$ cat src/rtl/railway_cart_ctrl_if.sv
// railway_cart_ctrl_if: button/switch inputs and track display outputs
// shared between the front end and the cart controller.
interface railway_cart_ctrl_if #(
    parameter int TRACK_W = 8
);
    logic               RIGHT;
    logic               LEFT;
    logic               DIR;
    logic               AUTO;
    logic [TRACK_W-1:0] POS;
    logic               STEP;
    logic               MOVING;
    logic               ARMED;
    logic               AT_LEFT;
    logic               AT_RIGHT;

    modport master (
        output RIGHT, LEFT, DIR, AUTO,
        input  POS, STEP, MOVING, ARMED, AT_LEFT, AT_RIGHT
    );

    modport slave (
        input  RIGHT, LEFT, DIR, AUTO,
        output POS, STEP, MOVING, ARMED, AT_LEFT, AT_RIGHT
    );
endinterface

$ cat src/rtl/railway_cart_ctrl.sv
// railway_cart_ctrl: cart bar position controller for the LED track display.
// Manual arm/confirm moves plus timed auto stepping that stops or bounces.
module railway_cart_ctrl #(
    parameter int TRACK_W  = 8,
    parameter int CART_W   = 2,
    parameter int STEP_DIV = 4,
    parameter int BOUNCE   = 0
) (
    input logic CLK,
    input logic RESET,
    railway_cart_ctrl_if.slave bus
);
    localparam int MAXI = TRACK_W - CART_W;
    localparam int IW   = $clog2(MAXI + 1);
    localparam int DW   = (STEP_DIV > 1) ? $clog2(STEP_DIV) : 1;
    localparam logic [IW-1:0] IMAX  = IW'(MAXI);
    localparam logic [DW-1:0] DLAST = DW'(STEP_DIV - 1);
    localparam logic [TRACK_W-1:0] BAR = {{CART_W{1'b1}}, {MAXI{1'b0}}};

    typedef enum logic [2:0] {
        IDLE, ARM_R, ARM_L, AUTO_RUN, AUTO_HALT
    } state_t;

    state_t state_q, state_d;
    logic [IW-1:0] idx_q, idx_d;
    logic [DW-1:0] div_q, div_d;
    logic dir_q, dir_d;
    logic [TRACK_W-1:0] pos_q;
    logic step_q, left_q, right_q;

    logic at_l, at_r, r_only, l_only, run_dir, wall;

    assign at_l   = (idx_q == '0);
    assign at_r   = (idx_q == IMAX);
    assign r_only = bus.RIGHT & ~bus.LEFT;
    assign l_only = bus.LEFT & ~bus.RIGHT;

    always_comb begin
        state_d = state_q;
        idx_d   = idx_q;
        div_d   = div_q;
        dir_d   = dir_q;
        run_dir = (BOUNCE != 0) ? dir_q : bus.DIR;
        wall    = run_dir ? at_l : at_r;
        unique case (state_q)
            IDLE, ARM_R, ARM_L: begin
                if (bus.AUTO) begin
                    state_d = AUTO_RUN;
                    div_d   = '0;
                    dir_d   = bus.DIR;
                end else if (state_q == IDLE) begin
                    if (r_only)      state_d = ARM_R;
                    else if (l_only) state_d = ARM_L;
                end else if (state_q == ARM_R) begin
                    if (l_only) begin
                        if (!at_r) idx_d = idx_q + 1'b1;
                        state_d = IDLE;
                    end else if (r_only) begin
                        state_d = IDLE;
                    end
                end else begin
                    if (r_only) begin
                        if (!at_l) idx_d = idx_q - 1'b1;
                        state_d = IDLE;
                    end else if (l_only) begin
                        state_d = IDLE;
                    end
                end
            end
            AUTO_RUN: begin
                if (!bus.AUTO) begin
                    state_d = IDLE;
                    div_d   = '0;
                end else begin
                    if (BOUNCE == 0) dir_d = bus.DIR;
                    if (div_q == DLAST) begin
                        div_d = '0;
                        if (!wall)
                            idx_d = run_dir ? idx_q - 1'b1 : idx_q + 1'b1;
                        else if (BOUNCE != 0)
                            dir_d = ~dir_q;
                        else
                            state_d = AUTO_HALT;
                    end else begin
                        div_d = div_q + 1'b1;
                    end
                end
            end
            AUTO_HALT: begin
                div_d = '0;
                if (!bus.AUTO) begin
                    state_d = IDLE;
                end else if ((at_r && bus.DIR) || (at_l && !bus.DIR)) begin
                    state_d = AUTO_RUN;
                    dir_d   = bus.DIR;
                end
            end
            default: state_d = IDLE;
        endcase
    end

    // Display flags are registered from the next index so they land with POS.
    always_ff @(posedge CLK) begin
        if (RESET) begin
            state_q <= IDLE;
            idx_q   <= '0;
            div_q   <= '0;
            dir_q   <= 1'b0;
            pos_q   <= BAR;
            step_q  <= 1'b0;
            left_q  <= 1'b1;
            right_q <= 1'b0;
        end else begin
            state_q <= state_d;
            idx_q   <= idx_d;
            div_q   <= div_d;
            dir_q   <= dir_d;
            pos_q   <= BAR >> idx_d;
            step_q  <= (idx_d != idx_q);
            left_q  <= (idx_d == '0);
            right_q <= (idx_d == IMAX);
        end
    end

    assign bus.POS      = pos_q;
    assign bus.STEP     = step_q;
    assign bus.MOVING   = (state_q == AUTO_RUN);
    assign bus.ARMED    = (state_q == ARM_R) || (state_q == ARM_L);
    assign bus.AT_LEFT  = left_q;
    assign bus.AT_RIGHT = right_q;
endmodule

$ cat src/flat_wrapper.sv
// flat-port wrapper written by rule: the top's interface ports become plain ports
module railway_cart_ctrl_flat 
#(
    parameter int TRACK_W  = 8,
    parameter int CART_W   = 2,
    parameter int STEP_DIV = 4,
    parameter int BOUNCE   = 0
)
  (CLK, RESET, bus_RIGHT, bus_LEFT, bus_DIR, bus_AUTO, bus_POS, bus_STEP, bus_MOVING, bus_ARMED, bus_AT_LEFT, bus_AT_RIGHT);
  railway_cart_ctrl_if #(.TRACK_W(TRACK_W)) bus_i ();
  input logic CLK;
  input logic RESET;
  input wire logic [$bits(bus_i.RIGHT)-1:0] bus_RIGHT;
  input wire logic [$bits(bus_i.LEFT)-1:0] bus_LEFT;
  input wire logic [$bits(bus_i.DIR)-1:0] bus_DIR;
  input wire logic [$bits(bus_i.AUTO)-1:0] bus_AUTO;
  output wire logic [$bits(bus_i.POS)-1:0] bus_POS;
  output wire logic [$bits(bus_i.STEP)-1:0] bus_STEP;
  output wire logic [$bits(bus_i.MOVING)-1:0] bus_MOVING;
  output wire logic [$bits(bus_i.ARMED)-1:0] bus_ARMED;
  output wire logic [$bits(bus_i.AT_LEFT)-1:0] bus_AT_LEFT;
  output wire logic [$bits(bus_i.AT_RIGHT)-1:0] bus_AT_RIGHT;
  assign bus_i.RIGHT = bus_RIGHT;
  assign bus_i.LEFT = bus_LEFT;
  assign bus_i.DIR = bus_DIR;
  assign bus_i.AUTO = bus_AUTO;
  assign bus_POS = bus_i.POS;
  assign bus_STEP = bus_i.STEP;
  assign bus_MOVING = bus_i.MOVING;
  assign bus_ARMED = bus_i.ARMED;
  assign bus_AT_LEFT = bus_i.AT_LEFT;
  assign bus_AT_RIGHT = bus_i.AT_RIGHT;
  railway_cart_ctrl #(.TRACK_W(TRACK_W), .CART_W(CART_W), .STEP_DIV(STEP_DIV), .BOUNCE(BOUNCE)) u_core (.CLK(CLK), .RESET(RESET), .bus(bus_i));
endmodule
$ cat config.mk
export PLATFORM = ihp-sg13g2
export DESIGN_NAME = railway_cart_ctrl_flat
export DESIGN_NICKNAME = d
export VERILOG_FILES = /design/src/rtl/railway_cart_ctrl_if.sv /design/src/rtl/railway_cart_ctrl.sv /design/src/flat_wrapper.sv
export SDC_FILE = /design/constraint.sdc
export NUM_CORES = 1
export LEC_CHECK = 0
export BUFFER_PORTS_ARGS = -buffer_cell sg13g2_buf_2
export CORE_MARGIN = 20
export CORE_UTILIZATION = 52
export DETAILED_ROUTE_END_ITERATION = 12
export PLACE_DENSITY = 0.77
export SETUP_SLACK_MARGIN = 0.2
export SLEW_MARGIN = 20
export SYNTH_ARGS = -nofsm -noshare
export SYNTH_HDL_FRONTEND = slang
export SYNTH_SLANG_ARGS = --single-unit
$ cat constraint.sdc
create_clock -name CLK -period 1.3 [get_ports CLK]
set_clock_uncertainty 0.15 [all_clocks]
set_input_delay 0.26 -clock CLK [delete_from_list [all_inputs] [get_ports CLK]]
set_output_delay 0.26 -clock CLK [all_outputs]
set_load 0.05 [all_outputs]
; ---- Word level (Yosys, flattened, before mapping)
; Index checks and enable logic that the tools add are counted.
; Widths: inputs -> output; s select.
[word_totals]
ff_bits = 19
inputBits = 6
[op_classes]
reduce_logical = 12
shift = 1
add_sub_neg = 3
n_eq_ne = 13
n_mux = 32
bitwise_logic = 4
[ops]
columns = op, n
row1 = $mux 3, 25
row2 = $eq 3x3->1 const B, 3
row3 = $logic_not 3->1, 3
row4 = $ne 3x2->1 const B, 3
row5 = $pmux 3 s3, 1
row6 = $shr 8x3->8 const A, 1
row7 = $eq 3x2->1 const B, 2
row8 = $mux 2, 3
row9 = $pmux 2 s3, 1
row10 = $pmux 3 s2, 1
row11 = $ne 4x2->1 const B, 1
row12 = $reduce_and 4->1, 1
row13 = $add 3x1->3 const B, 1
row14 = $eq 3x1->1 const B, 1
row15 = $ne 3x3->1, 1
row16 = $reduce_bool 3->1, 1
row17 = $reduce_or 3->1, 1
row18 = $sub 3x1->3 const B, 1
row19 = $add 2x1->2 const B, 1
row20 = $and 1x1->1, 2
row21 = $eq 2x2->1 const B, 1
row22 = $logic_and 1x1->1, 2
row23 = $logic_or 1x1->1, 2
row24 = $ne 2x2->1 const B, 1
row25 = 4 further kinds, 5

; ---- Depth between registers and ports, before layout
; Gate-level depths: netlist of the first run.
[logic_depth]
ltp_word = 8
ltp_mapped = 9

; ---- Least setup slack after synthesis of the first run
; Ideal clock, no wire load.
[synth_path]
kind = reg2reg
start = register u_core.state_q[1]
end = register u_core.pos_q[3] (netlist: u_core.bus.POS[3])
slack_ps = -403
t_required_ps = 1025
path_stages_with_launch = 9
arrival_ps = 1429
period_less_slack_ps = 1703
path_cell_list = dfrbpq_1 buf_16 nand2b_2 a21oi_1 and2_1 a21oi_2 or3_1 or3_1 a21oi_2
[synth_between]
elab_chain_len = 6
word_cells_on_any_way = 10
cone_classes = eq/ne: 3 / shift: 1 / mux: 4 / reduce/logical: 2
[synth_rtl]
columns = item, line
row1 = start: declaration, railway_cart_ctrl.sv:24  ; state_t state_q, state_d;
row2 = start signal: assignment, railway_cart_ctrl.sv:114  ; state_q <= state_d;
row3 = $eq 3x1->1, "railway_cart_ctrl.sv:45, railway_cart_ctrl.sv:54"
row4 = $mux 3, railway_cart_ctrl.sv:54  ; end else if (state_q == ARM_R) begin
row5 = $mux 3, railway_cart_ctrl.sv:51  ; end else if (state_q == IDLE) begin
row6 = $mux 3, railway_cart_ctrl.sv:47  ; if (bus.AUTO) begin
row7 = $pmux 3 s2 (*), railway_cart_ctrl.sv:45  ; unique case (state_q)
row8 = $shr 8x3->8 (*), railway_cart_ctrl.sv:118  ; pos_q <= BAR >> idx_d;
row9 = end signal: assignment, railway_cart_ctrl.sv:118
row10 = end: declaration, railway_cart_ctrl.sv:28  ; logic [TRACK_W-1:0] pos_q;
; Mark *: on every way between the ends. The rest lies on a longest branch, timed or not.
; A chain may end at the register's enable or synchronous reset.

; ---- Worst setup path in the final report of the first run
[layout_path]
start = register u_core.idx_q[0]
end = register u_core.pos_q[4] (netlist: u_core.bus.POS[4])
[layout_between]
elab_chain_len = 8
word_cells_on_any_way = 18
cone_classes = add/sub: 2 / eq/ne: 1 / shift: 1 / mux: 13 / reduce/logical: 1
[layout_rtl]
columns = item, line
row1 = start: declaration, railway_cart_ctrl.sv:25  ; logic [IW-1:0] idx_q, idx_d;
row2 = start signal: assignment, railway_cart_ctrl.sv:115  ; idx_q <= idx_d;
row3 = "$sub 3x1->3, or another cell as far along", "railway_cart_ctrl.sv:63, railway_cart_ctrl.sv:79"
row4 = "$mux 3, on equally long branches", "railway_cart_ctrl.sv:63, railway_cart_ctrl.sv:56"
row5 = "$mux 3, on equally long branches", "railway_cart_ctrl.sv:62, railway_cart_ctrl.sv:55"
row6 = $mux 3, railway_cart_ctrl.sv:54
row7 = $mux 3, railway_cart_ctrl.sv:51
row8 = $mux 3, railway_cart_ctrl.sv:47
row9 = $pmux 3 s2 (*), railway_cart_ctrl.sv:45
row10 = $shr 8x3->8 (*), railway_cart_ctrl.sv:118
; Marked as above.

==> results.tsv, run 1 <==
metric	value	unit
grt_pass1_wl	8830	um
final_area	0.00346	mm2
start_kind	flip-flop	
h-tree-depth	2	
core	0.00398	mm2
drt-initial-drc-count	159	
slew_violations	0	
totalWireLength	6350	um
crit_top_cell	buf_1	
powerDensity	381	mW/mm2
synth_seq_cells	18	
syn_area_per_cell	14.3	um2
first_pass_iters	4	
drive_above_1_share	0.310	
setup_viol	18	
worstPathRequired	1.24	ns
place_area	0.00288	mm2
clock_path_buffers	2	
rows	16	
cap_violations	0	
drt-vias-per-instance	5.89	
grt_max_degree	9	
drt-metal2-wl	3050	um
drc	0	
routed-wl-metal3	2470	um
ios	19	
crit_path_cell_trace	nand3b_1 > buf_1 > nor4_2 > a21o_1 > a221oi_1 > a21oi_2 > buf_1 > buf_1 > and2_1	
track_usage	0.0718	
slew_headroom	0.904	
tap_cells	0	
layoutNonFillerInstCount	268	
ant_nets	0	
min_period	1.54	ns
fin_hold_ws	0.0981	ns
cts_made_buffers	5	
path_class	reg2reg	
status	complete, but fails checks	
layout_common_cells	61 x buf_1, 26 x buf_2, 18 x tiehi	
regArea	893	um2
routed.top_layer	Metal4	
final_nets	273	
fin_ws	-0.244	ns
synth_cells	158	
hold_viol	0	
cpMaxStageDelayCell	dfrbpq_2	
post_drt_wl_per_cell	23.7	um
slowest_delay	0.23	ns
fp.dieW	106	um
synthFlopType	dfrbpq_1	
yosysWarnings	1	
syn_to_final_growth	53.0	%
fp.dieArea	0.0112	mm2
clockRootBuffer	buf_2	
metal4RoutedLength	827	um
multi_input_area	0.00135	mm2
place.gp.congestion	0.482	
clk_pin_slew_worst_paths	0.08	ns
fmax	648	MHz
cts_tree	built	
syn-cell-area	0.00226	mm2
worst_slew_pin_slew	0.240	ns
worst_hold_path_type	in2reg	
initial_core_util	0.569	
dp_hpwl	4090	um
cp_max_fo	8	
fillCellCount	116	
ys_types	33	
die_h	106	um
p_leak	67.0	nW
drv_fanout	0	
io_buffers	18	
antenna_cells	0	
endpoint_kind	flip-flop	
antenna_found_initial	0	
vdd_drop_max	2240	uV
place_ws	-0.272	ns
gr-total-overflow	0	
rsz0062_at_grt	true	
arrival	1.48	ns
period_share	1.19	
violations	negative setup slack	
cts_num_sinks	18	
dp_cells	240	
final_common_cell	buf_1	
grt_pass1_vias	1445	
vias	1579	
fin_setup_tns	-2.54	ns
yosysSeqAreaShare	0.389	
insertion_delay	0.21	ns
[stage by stage]
step	utilization	power, mW
detailed placement	0.723	0.998
finish	0.871	1.32
global placement	0.723	0.990
CTS	0.801	1.27
global route	0.871	1.37
floorplan	-	0.943
[per-layer routing]
layer	vias to the layer above	GRT usage
Metal1	761	-
Metal2	698	0.199
Metal3	120	0.0958
Metal4	0	0.00707
Metal5	-	0
[cell families (layout without fill, tap and decap cells)]
| kind of cell | after synthesis | count (layout) | synth area share |
|---|---|---|---|
| other cells | 1 | 18 | 0.00321 |
| flops | 18 | 18 | 0.389 |
| simple gates | 83 | 83 | 0.345 |
| compound gates | 38 | 38 | 0.175 |
| xor+xnor | 2 | 2 | 0.0128 |
| buf+inv | 16 | 109 | 0.0745 |
[cell type report]
type	count	share of cell area
multi-input combinational	123	0.390
tie	18	0.0377
inverter	9	0.0210
timing repair buffer	92	0.276
sequential	18	0.258
clock buffer	6	0.0152
clock inverter	2	0.00314
[path summary, 6_finish.rpt]
| kind | to | slack (ns) | start | depth (start not counted) |
|---|---|---|---|---|
| max | u_core.bus.POS[4] | -0.24 | u_core.idx_q[0] | 9 |
| min | u_core.div_q[1] | 0.1 | RESET | 2 |
| max reg2reg | u_core.bus.POS[4] | -0.24 | u_core.idx_q[0] | 9 |
| min reg2reg | u_core.state_q[2] | 0.24 | u_core.state_q[2] | 2 |
[what timing repair did]
action / CTS / global route
hold buffers: 0 / 0
endpoints found under the setup margin: 20 / 20
pin swaps: 16 / 14
setup buffers: 15 / 5
gates resized for setup: 25 / 30
hold endpoints to repair: 0 / 0
[sequential cells by signal (all words and copies together), names as in the netlist]
| signal | cells |
|---|---|
| u_core.bus.AT_LEFT | 1 |
| u_core.bus.AT_RIGHT | 1 |
| u_core.bus.POS | 7 |
| u_core.bus.STEP | 1 |
| u_core.div_q | 2 |
| u_core.idx_q | 3 |
| u_core.state_q | 3 |
[synthesized netlist by cell type, types with 2 or more instances]
cell,n,area share
a22oi_1,3,0.014
inv_1,7,0.017
buf_2,2,0.0080
nand4_1,2,0.0096
nor4_1,2,0.0096
a221oi_1,2,0.013
a21o_1,4,0.022
nor3_1,8,0.032
nand3b_1,3,0.017
nor2_1,14,0.045
nand2b_1,10,0.040
or3_1,4,0.022
nor3_2,3,0.022
a21oi_2,4,0.026
nand2_1,10,0.032
buf_1,2,0.0064
dfrbpq_1,18,0.39
nor2b_1,7,0.028
o21ai_1,14,0.056
a21oi_1,11,0.044
or2_1,3,0.012
and2_1,6,0.024
nand3_1,7,0.028
inv_2,2,0.0064
xnor2_1,2,0.013
[critical path, delay by kind of cell (launching register included)]
kind | cells | cell delay [ns]
flops | 1 | 0.23
simple gates | 3 | 0.36
buf+inv | 3 | 0.29
compound gates | 3 | 0.39
[report_power, final]
part / internal [mW] / switching (mW) / total [mW]
combinational: 0.151 / 0.171 / 0.322
clock: 0.0899 / 0.138 / 0.228
sequential: 0.755 / 0.0127 / 0.768
No activity file was read; power rests on OpenSTA's default activity.
==> run 2: changes to the inputs <==
Settings changed: ABC_AREA set to 1, CORE_UTILIZATION 52 to 51, PLACE_DENSITY 0.77 to 0.76.
==> run 2 against run 1 <==
Compared with the run above:
- the flow still finishes with violations (negative setup slack)
- highest routed layer unchanged
- combinational power fell by 20%
- flip-flop and latch count did not move
- routed wire length fell by 16%
- sequential power rose by 0.5%
- via count fell by 8.7%
- synthesized area fell by 4.7%
- clock-buffer cell count did not move
- power fell by 5.6%
- critical path type unchanged
- cell count rose by 0.37%
- critical path depth rose by 4
- worst setup slack improved by 0.13 ns
==> results.tsv, run 2 <==
metric	value	unit	change
core	0.00392	mm2	-1.5%
yosysWarnings	1		unchanged
worst_hold_path_type	in2reg		
cts_made_buffers	5		unchanged
dp_cells	228		-5.0%
synth_cells	166		+5.1%
worst_slew_pin_slew	0.155	ns	-0.0841 ns
rsz0062_at_grt	true		
setup_viol	14		-4
fp.dieArea	0.0110	mm2	-1.8%
cp_max_fo	5		-3
fin_ws	-0.119	ns	+0.125 ns
h-tree-depth	2		unchanged
synth_seq_cells	18		unchanged
hold_viol	0		unchanged
fillCellCount	141		+22%
fin_setup_tns	-0.836	ns	+1.71 ns
die_h	105	um	-0.90%
dp_hpwl	3410	um	-17%
drt-vias-per-instance	5.36		-9.0%
ios	19		unchanged
layoutNonFillerInstCount	269		+0.37%
antenna_cells	0		unchanged
slew_headroom	0.938		+0.0336
clk_pin_slew_worst_paths	0.07	ns	about the same
drt-initial-drc-count	77		-52%
clockRootBuffer	buf_2		
syn_area_per_cell	13.0	um2	-9.3%
final_area	0.00327	mm2	-5.4%
path_class	reg2reg		
syn_to_final_growth	51.8	%	
startpoint	u_core.idx_q[0]		
endpoint_kind	flip-flop		
grt_pass1_vias	1382		-4.4%
worstPathRequired	1.23	ns	about the same
synth.cells.most_frequent	33 x nand2_1, 19 x inv_1, 18 x dfrbpq_1		
final_core_util	0.836		-0.0352
reg2reg_from	u_core.idx_q[0]		
cts_hold_buf	0		unchanged
layout_common_cells	47 x buf_1, 30 x buf_2, 26 x nand2_2		
clock_path_buffers	2		unchanged
initial_core_util	0.550		-0.0189
vdd_drop_max	2920	uV	+31%
cap_violations	0		unchanged
place_area	0.00270	mm2	-6.1%
drive_above_1_share	0.424		+0.114
synth.largest_area_cell	dfrbpq_1		
vias	1442		-8.7%
synthTopCellsByArea	dfrbpq_1 41%, nand2_1 11%, nand2_2 7.1%		
grt_pass1_wl	8200	um	-7.2%
arrival	1.35	ns	-0.13 ns
tap_cells	0		unchanged
min_period	1.42	ns	-0.125 ns
fin_hold_ws	0.0841	ns	-0.0139 ns
period_share	1.09		-0.0965
cts_tree	built		
antenna_found_initial	0		unchanged
gr-total-overflow	0		unchanged
p_leak	69.9	nW	+4.4%
insertion_delay	0.19	ns	-0.02 ns
grt_max_degree	7		-2
status	complete, but fails checks		
ys_types	24		-27%
first_pass_iters	4		unchanged
slew_violations	0		unchanged
fmax	705	MHz	+8.8%
start_kind	flip-flop		
ant_nets	0		unchanged
yosysTopAreaCellShare	0.409		+0.0193
drv_fanout	0		unchanged
rows	16		unchanged
totalWireLength	5370	um	-16%
syn-cell-area	0.00216	mm2	-4.7%
yosysSeqAreaShare	0.409		+0.0193
violations	negative setup slack		
io_buffers	18		unchanged
drc	0		unchanged
fp.dieW	105	um	-0.90%
largest_reg_flops	7		unchanged
powerDensity	380	mW/mm2	-0.12%
worstHoldStart	RESET		
synthFlopType	dfrbpq_1		
place.gp.congestion	0.468		-2.9%
final_nets	274		+0.37%
post_drt_wl_per_cell	19.9	um	-16%
yosysMostFrequentCell	nand2_1		
track_usage	0.0672		-0.00456
cts_num_sinks	18		unchanged
final_common_cell	buf_1		
-- run 2: cell count changes after synthesis, sizes merged, moves of 4 or more --
cell / change
nand2b: -10
nand2: +37
and2: -6
o21ai: -4
a21o: -4
inv: +18
buf: -6
or3: -4
nor2: +6
nor3: -6
-- run 2: worst max-delay path, stage by stage (launching register included) --
cell      delay, ns
dfrbpq_2       0.22
buf_4          0.09
inv_4          0.03
nand3_1        0.13
buf_1          0.10
buf_1          0.07
nor2_2         0.07
nor4_2         0.06
nor2_1         0.07
nand2_1        0.08
inv_2          0.08
nand2_2        0.06
o21ai_1        0.05
nor2_1         0.05
-- run 2: power breakdown --
group,switching [mW],internal (mW)
combinational,0.153,0.104
clock,0.126,0.0897
sequential,0.0122,0.760
total,0.291,0.954
-- run 2: logic make-up after synthesis --
logic type      synth area share
simple gates               0.388
compound gates             0.108
buf+inv                   0.0849
xor+xnor                 0.00673
flops                      0.409
other cells              0.00336
-- run 2: what timing repair did --
| item | CTS | global route |
|---|---|---|
| pin swaps | 21 | 20 |
| resized for setup | 24 | 22 |
| endpoints found under the setup margin | 19 | 20 |
| setup buffers | 25 | 8 |
-- run 2: cell type report --
| class | instances | area (um2) | area share |
|---|---|---|---|
| tie | 18 | 131 | 0.0399 |
| inverter | 27 | 212 | 0.0648 |
| clock buffer | 6 | 52.6 | 0.0161 |
| timing repair buffer | 79 | 753 | 0.230 |
| clock inverter | 2 | 10.9 | 0.00332 |
| sequential | 18 | 893 | 0.273 |
| multi-input combinational | 119 | 1220 | 0.373 |
-- run 2: stage by stage --
step | setup WS (ns) | power [mW]
finish | -0.119 | 1.25
detailed placement | -0.183 | 0.970
global placement | -0.164 | 0.966
floorplan | 0.0959 | 0.911
global route | -0.161 | 1.30
CTS | -0.00444 | 1.22
-- run 2: worst paths after layout --
path	end	slack, ns	cells after the start
max	u_core.state_q[1]	-0.12	13
min	u_core.state_q[2]	0.08	2
max reg2reg	u_core.state_q[1]	-0.12	13
min reg2reg	u_core.div_q[1]	0.18	2
-- run 2: per-layer routing --
metal	track usage	vias to the layer above	wire, um
Metal5	0	-	0
Metal4	0.00540	0	405
Metal3	0.0950	85	2040
Metal2	0.181	630	2920
Metal1	-	727	-
==> run 3: changes to the inputs <==
Settings changed: BUFFER_PORTS_ARGS -buffer_cell sg13g2_buf_2 to -buffer_cell sg13g2_buf_4, CELL_PAD_IN_SITES_DETAIL_PLACEMENT set to 0, CELL_PAD_IN_SITES_GLOBAL_PLACEMENT set to 1, CORE_UTILIZATION 51 to 39, PLACE_DENSITY 0.76 to not set, PLACE_DENSITY_LB_ADDON set to 0.1.
==> run 3 against run 2 <==
Compared with the run above:
- the run still ends with negative setup slack unresolved
- critical path depth shrank 1
- clock power grew 29%
- sequential power grew 0.8%
- first-iteration DRC count shrank 10%
- flip-flop and latch count is the same
- final area grew 0.50%
- global-route usage shrank 1.6 points
- power grew 5.1%
- routed wire length shrank 16%
- worst hold slack lost 0.0084 ns
- critical path type unchanged
- largest power group unchanged
- highest routed layer unchanged
==> results.tsv, run 3 (synthesis results as in run 2) <==
metric	value	unit	change
core	0.00503	mm2	+28%
first_pass_iters	4		unchanged
post_drt_wl_per_cell	17.0	um	-15%
gr-total-overflow	0		unchanged
fp.dieArea	0.0131	mm2	+19%
die_h	114	um	+8.9%
cp_max_fo	5		unchanged
top_usage_layer	Metal2		
grt_max_degree	7		unchanged
clockRootBuffer	buf_4		
cts_tree	built		
grt_util_metal4	0		-0.00540
fillCellCount	264		+87%
cts_num_sinks	18		unchanged
ant_nets	0		unchanged
worstPathRequired	1.21	ns	-0.02 ns
worst_hold_path_type	in2reg		
antenna_cells	0		unchanged
path_class	reg2reg		
largest_reg_flops	7		unchanged
hold_viol	0		unchanged
dp_hpwl	3400	um	-0.39%
layout_common_cells	49 x buf_1, 27 x nand2_2, 23 x buf_4		
drv_fanout	0		unchanged
rows	18		+2
gr-usage-metal2	0.137		-0.0435
h-tree-depth	2		unchanged
p_switching	0.279	mW	-4.2%
initial_core_util	0.429		-0.122
rsz0062_at_grt	true		
antenna_found_initial	0		unchanged
place_area	0.00284	mm2	+5.2%
fp.dieW	114	um	+8.9%
cts_made_buffers	5		unchanged
grt_pass1_vias	1327		-4.0%
clock_path_buffers	2		unchanged
status	complete, but fails checks		
vdd_drop_max	7350	uV	+150%
slew_headroom	0.918		-0.0196
grt_pass1_wl	7500	um	-8.5%
fin_ws	-0.0222	ns	+0.0963 ns
setup_viol	5		-9
drt-vias-per-instance	4.83		-9.9%
drive_above_1_share	0.402		-0.0223
place.gp.congestion	0.455		-2.9%
powerDensity	398	mW/mm2	+4.6%
endpoint_kind	flip-flop		
arrival	1.23	ns	-0.12 ns
final_common_cell	buf_1		
p_leak	132	nW	+88%
pwr-share-comb	0.193		-0.013
drt-initial-drc-count	69		-10%
final_nets	269		-1.8%
totalWireLength	4490	um	-16%
vias	1275		-12%
period_share	1.02		-0.0741
tap_cells	0		unchanged
syn_to_final_growth	52.6	%	
worst_slew_pin_slew	0.205	ns	+0.0492 ns
fin_hold_ws	0.0757	ns	-0.00841 ns
internal-power	1.03	mW	+8.0%
use_metal3	0.0764		-0.0187
cap_violations	0		unchanged
fmax	756	MHz	+7.3%
drc	0		unchanged
ios	19		unchanged
final_area	0.00329	mm2	+0.50%
track_usage	0.0516		-0.0157
violations	negative setup slack		
seqPwrFrac	0.594		-0.026
min_period	1.32	ns	-0.0963 ns
insertion_delay	0.18	ns	about the same
io_buffers	18		unchanged
power_switching_share	0.213		-0.0208
slew_violations	0		unchanged
start_kind	flip-flop		
power_frac_clock	0.212		+0.039
clk_pin_slew_worst_paths	0.04	ns	-0.03 ns
==> run 3: changes by cell type in the layout (fill, tap and decap cells not counted), moves of 2 or more <==
cell / previous run / this run
buf_4: 2 / 23
nor2_2: 11 / 9
nor2_1: 10 / 12
buf_8: 5 / 2
buf_1: 47 / 49
buf_2: 30 / 5
==> run 3: metrics by stage <==
step           TNS, ns  utilization  power (mW)  setup slack, ns  cells
4_1_cts              0        0.628        1.30           0.0134    257
2_1_floorplan        0            -       0.911           0.0959    183
6_report       -0.0659        0.654        1.31          -0.0222    264
5_1_grt          -1.26        0.654        1.37           -0.131    264
3_5_place_dp     -1.16        0.565       0.984           -0.150    233
3_3_place_gp    -0.952        0.565       0.981           -0.150    233
==> run 3: layout make-up <==
| type | instances | area [um2] | area share |
|---|---|---|---|
| sequential | 18 | 894 | 0.272 |
| timing repair buffer | 74 | 748 | 0.227 |
| multi-input combinational | 119 | 1220 | 0.369 |
| clock buffer | 6 | 79.8 | 0.0243 |
| inverter | 27 | 212 | 0.0645 |
| tie | 18 | 131 | 0.0397 |
| clock inverter | 2 | 10.9 | 0.00331 |
==> run 3: what timing repair did <==
action | in CTS | in global routing
setup buffers | 16 | 7
pin swaps | 10 | 21
hold buffers | 0 | 0
endpoints found under the setup margin | 18 | 20
gates resized for setup | 24 | 13
==> run 3: critical path, stage by stage, from the launching register on <==
cell      delay, ns
dfrbpq_2       0.22
inv_2          0.04
nor3_2         0.14
nand2_2        0.10
nand2_2        0.05
nand2_2        0.06
nand2_2        0.04
nand2_2        0.05
nand2_2        0.04
nand2_2        0.09
inv_2          0.07
nand2_2        0.08
a21oi_2        0.08
==> run 3: path summary, 6_finish.rpt <==
path | startpoint | to | slack, ns | cells after the start
setup reg to reg | u_core.state_q[0] | u_core.bus.POS[5] | -0.02 | 12
hold / removal | RESET | u_core.state_q[1] | 0.08 | 2
hold reg to reg | u_core.div_q[1] | u_core.div_q[1] | 0.17 | 2
setup / recovery | u_core.state_q[0] | u_core.bus.POS[5] | -0.02 | 12
==> run 3: power by group through the flow <==
stage	clock [mW]	sequential, mW	combinational (mW)
3_3_place_gp	0	0.786	0.195
6_report	0.278	0.778	0.253
2_1_floorplan	0	0.790	0.121
4_1_cts	0.286	0.777	0.232
3_5_place_dp	0	0.786	0.198
5_1_grt	0.311	0.779	0.279
==> run 3: per-layer routing <==
metal,routed length (um),share of wire
Metal3,1850,0.41
Metal5,0,0
Metal2,2570,0.57
Metal4,80,0.018
